### src/rtl/serial_pkg.sv
// Shared constants and FSM state type for the serial transmitter/receiver pair.
// The deserializer reuses WORD_W from here.
package serial_pkg;

   localparam int WORD_W = 8;
   localparam int CNT_W  = 3;

   typedef enum logic [1:0] {
      IDLE,
      SHIFT,
      PARITY
   } serial_state_e;

endpackage

### src/rtl/serial_hold_reg.sv
// One-byte holding buffer for the serializer: lets the next byte be accepted
// while the current frame is still shifting out.
module serial_hold_reg
   import serial_pkg::*;
(
   input  logic              clk_i,
   input  logic              rst_ni,
   input  logic              load_i,
   input  logic [WORD_W-1:0] data_i,
   input  logic              release_i,
   output logic              valid_o,
   output logic [WORD_W-1:0] data_o
);

   logic              valid_q, valid_d;
   logic [WORD_W-1:0] data_q, data_d;

   // Load only happens while empty, so it never collides with a release.
   always_comb begin
      valid_d = valid_q;
      data_d  = data_q;
      if (release_i) begin
         valid_d = 1'b0;
      end
      if (load_i) begin
         valid_d = 1'b1;
         data_d  = data_i;
      end
   end

   always_ff @(posedge clk_i or negedge rst_ni) begin
      if (!rst_ni) begin
         valid_q <= 1'b0;
         data_q  <= '0;
      end else begin
         valid_q <= valid_d;
         data_q  <= data_d;
      end
   end

   assign valid_o = valid_q;
   assign data_o  = data_q;

endmodule

### src/rtl/serializador.sv
// Parallel-to-serial transmitter: 8-bit bytes in over write/status, MSB-first
// bits out over write/ack. Optional even-parity bit: define SERIALIZADOR_PARITY_EN.
module serializador
   import serial_pkg::*;
(
   input  logic              clk_100KHz,
   input  logic              reset,
   input  logic [WORD_W-1:0] data_in,
   input  logic              write_in,
   output logic              status_out,
   output logic              data_out,
   output logic              write_out,
   input  logic              ack_in,
   output logic              busy_out,
   output logic              done_out
);

   serial_state_e     state_q, state_d;
   logic [WORD_W-1:0] shift_q, shift_d;
   logic [CNT_W-1:0]  cnt_q, cnt_d;
   logic              dataOut_q, dataOut_d;
   logic              writeOut_q, writeOut_d;
   logic              busy_q, busy_d;
   logic              done_q, done_d;
`ifdef SERIALIZADOR_PARITY_EN
   logic              parity_q, parity_d;
`endif

   logic              holdValid;
   logic [WORD_W-1:0] holdData;
   logic              holdLoad;
   logic              holdRelease;

   logic              xfer;
   logic              accept;
   logic              lastBit;
   logic              frameEnd;
   logic              loadShift;
   logic [WORD_W-1:0] loadByte;

   serial_hold_reg u_hold (
      .clk_i     (clk_100KHz),
      .rst_ni    (reset),
      .load_i    (holdLoad),
      .data_i    (data_in),
      .release_i (holdRelease),
      .valid_o   (holdValid),
      .data_o    (holdData)
   );

   assign xfer    = writeOut_q & ack_in;
   assign accept  = write_in & ~holdValid;
   assign lastBit = (state_q == SHIFT) && (cnt_q == '0) && xfer;

`ifdef SERIALIZADOR_PARITY_EN
   assign frameEnd = (state_q == PARITY) && xfer;
`else
   assign frameEnd = lastBit;
`endif

   // Frame end refills from the holding register first, then from a fresh write.
   always_comb begin
      state_d     = state_q;
      shift_d     = shift_q;
      cnt_d       = cnt_q;
      dataOut_d   = dataOut_q;
      writeOut_d  = writeOut_q;
      done_d      = frameEnd;
      holdLoad    = 1'b0;
      holdRelease = 1'b0;
      loadShift   = 1'b0;
      loadByte    = data_in;
`ifdef SERIALIZADOR_PARITY_EN
      parity_d    = parity_q;
`endif

      if (state_q == IDLE) begin
         loadShift = accept;
      end else if (frameEnd) begin
         if (holdValid) begin
            loadShift   = 1'b1;
            loadByte    = holdData;
            holdRelease = 1'b1;
         end else if (accept) begin
            loadShift = 1'b1;
         end else begin
            state_d    = IDLE;
            writeOut_d = 1'b0;
            dataOut_d  = 1'b0;
            cnt_d      = CNT_W'(WORD_W - 1);
         end
      end else begin
         holdLoad = accept;
         if (xfer) begin
`ifdef SERIALIZADOR_PARITY_EN
            if (lastBit) begin
               state_d   = PARITY;
               dataOut_d = parity_q;
            end else
`endif
            if (cnt_q != '0) begin
               cnt_d     = cnt_q - CNT_W'(1);
               dataOut_d = shift_q[cnt_q - CNT_W'(1)];
            end
         end
      end

      if (loadShift) begin
         state_d    = SHIFT;
         shift_d    = loadByte;
         cnt_d      = CNT_W'(WORD_W - 1);
         dataOut_d  = loadByte[WORD_W-1];
         writeOut_d = 1'b1;
`ifdef SERIALIZADOR_PARITY_EN
         parity_d   = ^loadByte;
`endif
      end

      busy_d = (state_d != IDLE);
   end

   always_ff @(posedge clk_100KHz or negedge reset) begin
      if (!reset) begin
         state_q    <= IDLE;
         shift_q    <= '0;
         cnt_q      <= CNT_W'(WORD_W - 1);
         dataOut_q  <= 1'b0;
         writeOut_q <= 1'b0;
         busy_q     <= 1'b0;
         done_q     <= 1'b0;
`ifdef SERIALIZADOR_PARITY_EN
         parity_q   <= 1'b0;
`endif
      end else begin
         state_q    <= state_d;
         shift_q    <= shift_d;
         cnt_q      <= cnt_d;
         dataOut_q  <= dataOut_d;
         writeOut_q <= writeOut_d;
         busy_q     <= busy_d;
         done_q     <= done_d;
`ifdef SERIALIZADOR_PARITY_EN
         parity_q   <= parity_d;
`endif
      end
   end

   assign status_out = ~holdValid;
   assign data_out   = dataOut_q;
   assign write_out  = writeOut_q;
   assign busy_out   = busy_q;
   assign done_out   = done_q;

endmodule

### config.mk
export PLATFORM = asap7
export DESIGN_NAME = serializador
export DESIGN_NICKNAME = d
export VERILOG_FILES = /design/src/rtl/serial_pkg.sv /design/src/rtl/serial_hold_reg.sv /design/src/rtl/serializador.sv
export SDC_FILE = /design/constraint.sdc
export NUM_CORES = 1
export LEC_CHECK = 0
export ABC_AREA = 1
export BUFFER_PORTS_ARGS = -buffer_cell BUFx2_ASAP7_75t_R
export CELL_PAD_IN_SITES_DETAIL_PLACEMENT = 1
export CELL_PAD_IN_SITES_GLOBAL_PLACEMENT = 1
export CORE_MARGIN = 1.5
export CORE_UTILIZATION = 40
export CORNER = WC
export DETAILED_ROUTE_END_ITERATION = 8
export GPL_TIMING_DRIVEN = 0
export PLACE_DENSITY = 0.73
export SLEW_MARGIN = 20
export SYNTH_ARGS = -nofsm -noshare
export SYNTH_HDL_FRONTEND = slang
export SYNTH_SLANG_ARGS = --single-unit
### constraint.sdc
# times in ps, capacitances in fF
create_clock -name clk_100KHz -period 549 [get_ports clk_100KHz]
set_input_delay 109.8 -clock clk_100KHz [delete_from_list [all_inputs] [get_ports clk_100KHz]]
set_output_delay 109.8 -clock clk_100KHz [all_outputs]
set_load 0.5 [all_outputs]
Word level (Yosys, flattened, before mapping)
Cells that the tools add are included.
{"block": "op_classes", "n_addsub": 1, "magnitude_cmp": 1, "n_reduce_logical": 12, "n_eq_ne": 6, "n_mux": 38, "bitwise": 3}
{"cell": "8-bit 2-to-1 mux", "n": 3}
{"cell": "1-bit 2-to-1 mux", "n": 22}
{"cell": "3-bit 2-to-1 mux", "n": 7}
{"cell": "2-bit 2-to-1 mux", "n": 5}
{"cell": "3-bit nonzero test", "n": 3}
{"cell": "2-bit nonzero test", "n": 3}
{"cell": "5-bit AND reduction", "n": 1}
{"cell": "3-bit by 4-bit < comparator with 1-bit output, second input constant", "n": 1}
{"cell": "2-bit != test, second input constant", "n": 2}
{"cell": "4-bit AND reduction", "n": 1}
{"cell": "1-bit binary-select mux with 3-bit select", "n": 1}
{"cell": "3-bit logical NOT", "n": 1}
{"cell": "3-bit by 2-bit != test with 1-bit output, second input constant", "n": 1}
{"cell": "3-bit != test, second input constant", "n": 1}
{"cell": "3-bit by 1-bit subtractor with 3-bit output, second input constant", "n": 1}
{"cell": "1-bit AND", "n": 2}
{"cell": "2-bit by 1-bit == test with 1-bit output, second input constant", "n": 1}
{"cell": "1-bit logical AND", "n": 2}
{"cell": "2-bit logical NOT", "n": 1}
{"cell": "2-bit by 1-bit != test with 1-bit output, second input constant", "n": 1}
{"cell": "1-bit NOT", "n": 1}
{"block": "totals", "word_cells": 70, "ff_bits": 26, "output_inout_bits": 5, "in_bits": 12}

Longest topological paths before layout
{"block": "depth", "depth_word": 8, "depth_mapped": 8, "depth_no_buf": 7}

Modules after synthesis
From an unflattened synthesis, not the netlist that was laid out.
{"block": "hier_totals", "hier_cells": 150, "area_unflattened_um2": 22.249}
{"module": "serializador", "seq_area_each_um2": 5.686, "n_inst": 1, "cells_per_inst": 111, "area_each_um2": 16.023}
{"module": "serial_hold_reg", "seq_area_each_um2": 3.412, "n_inst": 1, "cells_per_inst": 39, "area_each_um2": 6.226}

Worst setup path after synthesis
No wires, ideal clock.
{"block": "synth_path", "path_kind": "register to register", "start": "register state_q[0]", "end": "register u_hold.data_q[7] (netlist: u_hold.data_o[7])", "arrival_ps": 382.5, "synth_period_minus_slack_ps": 416.5, "slack_ps": 132.5, "stages_incl_launch_ff": 8, "setup_ps": 34.0, "required_time_ps": 515.0, "n_path_buf": 1, "path_cell_list": "DFFASRHQNx1 > INVx5 > NAND3x2 > OAI21x1 > INVx4 > NAND2x2 > BUFx12f > OA21x2"}
{"block": "synth_between", "elab_chain_cells": 5, "word_cells_on_any_way": 6, "classes_between": "1 x eq/ne; 2 x mux; 3 x reduce/logical"}
{"item": "start, declared", "line": "serializador.sv:18", "text": "serial_state_e state_q, state_d;"}
{"item": "start signal, assigned", "line": "serializador.sv:135", "text": "state_q <= state_d;"}
{"item": "2-bit by 1-bit == test with 1-bit output", "line": "serializador.sv:53", "text": "assign lastBit = (state_q == SHIFT) && (cnt_q == '0) && xfer;"}
{"item": "1-bit logical AND (2 in series)", "line": "serializador.sv:53"}
{"item": "1-bit 2-to-1 mux", "line": "serializador.sv:79", "text": "end else if (frameEnd) begin"}
{"item": "1-bit 2-to-1 mux (*)", "line": "serializador.sv:77", "text": "if (state_q == IDLE) begin"}
{"item": "end signal, assigned", "line": "serial_hold_reg.sv:37", "text": "data_q <= data_d;"}
{"item": "end, declared", "line": "serial_hold_reg.sv:16", "text": "logic [WORD_W-1:0] data_q, data_d;"}
Mark *: on every way between the ends. The rest lies on a longest branch, timed or not.
A chain may end at the register's enable or synchronous reset.

Worst setup path after layout
{"block": "layout_path", "start": "register state_q[0]", "end": "register u_hold.data_q[1] (netlist: u_hold.data_o[1])"}
Same word-level chain as after synthesis.

==> results.yml <==
layout:
  finish.utilization: 0.505
  instances_no_fill: 228
  final_nets: 191
  insertedDiodeCount: 0
  drive_above_1_share: 0.258
  area_growth_pct: 20.0
grt:
  grt_pass1_vias: 1273
  grt_pass1_wl_um: 611
  grtUsageTotal: 0.0474
  grt_start_max_net_pins: 25
  overflow: 0
timing:
  finalHoldViolCount: 0
  fin_tns_setup_ps: 0
  fin_crit_ps: 462
  finalClockSkew_ps: 7.14
  finalSetupViolCount: 0
  worstMarginPinSlew_ps: 168
  timing.final.ws_setup_ps: 87.4
  slew_headroom: 0.474
  fin_crit_sh: 0.841
  timing.final.max_slew_violations: 0
  rsz0062_at_grt: "no"
  max_freq_mhz: 2170
detailed_routing:
  wl_m4_um: 22
  wl_per_cell_um: 1.56
  wl_m3_um: 187
  drcViolationCount: 0
  drt-total-wl_um: 356
  drtIter0Drc: 10
  vias: 1273
  drt_first_pass_iters: 2
  ant_nets: 0
  detail_route.vias_per_cell: 5.58
  wl_m2_um: 132
yosys:
  async_flop_share: 1.00
  synth_area_um2: 20.1
  synthCells: 135
  synth_area_leaders: "DFFASRHQNx1 45%, OAI21x1 8.7%, NAND2x1 7.4%"
  synth-seq-area-share: 0.453
  yosysUniqueCellTypes: 23
  yosys.area_share.adder: 0
  synth-seq-cells: 24
  synth_most_common_cell: "DFFASRHQNx1"
  yosysTopAreaCell: "DFFASRHQNx1"
  synth_top_flop_cell: "DFFASRHQNx1"
  synth_top_area_share: 0.453
  synth_compound_area_frac: 0.248
  synth-simple-area-share: 0.207
  avgSynthCellArea_um2: 0.149
  synth_top_cells_by_count: "24 x DFFASRHQNx1, 17 x NAND2x1, 15 x AO21x1, 15 x INVx1, 15 x OAI21x1"
  synth_xor_area_frac: 0
  synth_comb_area_leader: "compound AO/OA/AOI/OAI gates"
  yosys_warnings: 1
worst_setup_path:
  crit_arrival_ps: 511
  crit_family: "flip-flops"
  slowest_delay_ps: 137
  worstSetupPathType: "reg -> reg"
  critPathLaunchType: "register"
  crit_buf_inv: 3
  crit_chain: "INVx5, NAND3x2, OAI21x1, INVx4, NAND2x2, BUFx12f, OA21x2"
  crit_fanout: 10
  worstSetupEndpointType: "register"
  cp_slowest_cell: "DFFASRHQNx1"
  worst_ep_required_time_ps: 598
clock_tree:
  cts.path.max_buffers: 2
  cts_tree: "done"
  clk_pin_slew_ps: 62
  clkSinkCount: 24
  htreeDepth: 1
  holdBufCountCts: 0
  cts_made_buffers: 3
  postCtsSetupRepairBufs: 0
  root_buffer: "BUFx2"
  worstSkewPairLatency_ps: 74
  post_cts_resized: 0
pwr:
  p_total_uw: 224
  netSwitchingFraction: 0.401
  p_int_uw: 134
  clkPwrFrac: 0.095
  p_leak_uw: 0.211
  sequentialPowerShare: 0.376
  switching_power_uw: 89.7
  peakVddDrop_v: 0.00149
  pwr_density_cell_nw_per_um2: 9280
  combPwrFrac: 0.529
placed_design:
  dp_hpwl_um: 284
  io_buffers: 16
  place_worst_setup_slack_ps: 82.9
  gp_congestion: 0.482
  place_inst: 224
floorplanning:
  rows: 25
  fp.dieH_um: 10.1
  boundaryPins: 17
  start_util: 0.421
  core_um2: 47.7
  die_w_um: 10.1
  die-area_um2: 102
min_path:
  hp-class: "in -> async"
run:
  cap_violations: 0
run_status:
  outcome: "finished, final reports clean"
==> through the flow <==
| stage | hold WS (ps) | cell area, µm² |
|---|---|---|
| 6_report | 52.5 | 24.1 |
| 5_1_grt | 52.3 | 24.1 |
| 4_1_cts | 53.4 | 24.1 |
| 3_5_place_dp | 92.3 | 23.7 |
| 3_3_place_gp | 91.3 | 23.7 |
| 2_1_floorplan | 67.0 | 21.1 |
==> final cells by class <==
class,count,area (µm²)
well taps,50,1.46
multi-input cells,87,9.14
clock buffers,4,0.394
fillers,318,23.6
repair buffers,16,1.17
plain buffers,5,0.860
flip-flops and latches,24,9.10
tie cells,24,1.05
inverters,18,0.948
==> registers in the layout, indices dropped and copies added (netlist names) <==
signal / cells
u_hold.valid_o: 1
write_out: 1
cnt_q: 3
state_q: 1
data_out: 1
u_hold.data_o: 8
done_out: 1
shift_q: 8
==> final timing paths <==
check / start / to / slack (ps) / cells after the start
setup / recovery: state_q[0] / u_hold.data_o[1] / 87 / 7
hold / removal: reset / u_hold.data_o[7] / 52 / 1
setup reg to reg: state_q[0] / u_hold.data_o[1] / 87 / 7
hold reg to reg: u_hold.valid_o / u_hold.valid_o / 89 / 1
max in group asynchronous: reset / cnt_q[0] / 412 / 1
min in group clk_100KHz: data_in[5] / shift_q[5] / 59 / 3
==> cell families (layout without fill, tap and decap cells) <==
group,count (synthesis),count (layout)
AOI/OAI and AO/OA,47,47
and+or+nand+nor,40,40
DFF,24,24
other,1,24
buffers and inverters,23,43
==> power groups by stage <==
stage | Combinational, µW | Clock, µW | Sequential (µW)
3_5_place_dp | 120 | 0 | 85.6
2_1_floorplan | 104 | 0 | 84.0
4_1_cts | 120 | 21.8 | 84.3
6_report | 118 | 21.3 | 84.1
5_1_grt | 126 | 22.8 | 85.7
3_3_place_gp | 117 | 0 | 85.3
==> worst register-to-register path: stages, from the launching register on <==
cell         delay [ps]
DFFASRHQNx1         137
INVx5                24
NAND3x2              27
OAI21x1              83
INVx4                33
NAND2x2              54
BUFx12f              48
OA21x2               33
==> layout by cell type (no fill, tap or decap), drive strengths merged <==
master,n
AO21,15
OA21,9
AO22,1
NAND2,19
AOI22,1
OAI21,15
DFFASRHQN,24
INV,18
NOR2,14
TIEHI,24
BUF,25
AND2,4
AOI21,5
OAI22,1
NAND3,3
==> layer usage <==
metal	up-vias	track usage	share of wire
M6	0	0	0
M1	493	-	-
M2	720	0.0935	0.37
M7	-	0	0
M3	46	0.101	0.53
M4	14	0.0165	0.062
M5	0	0.0188	0.039
No activity file was read; power rests on OpenSTA's default activity.
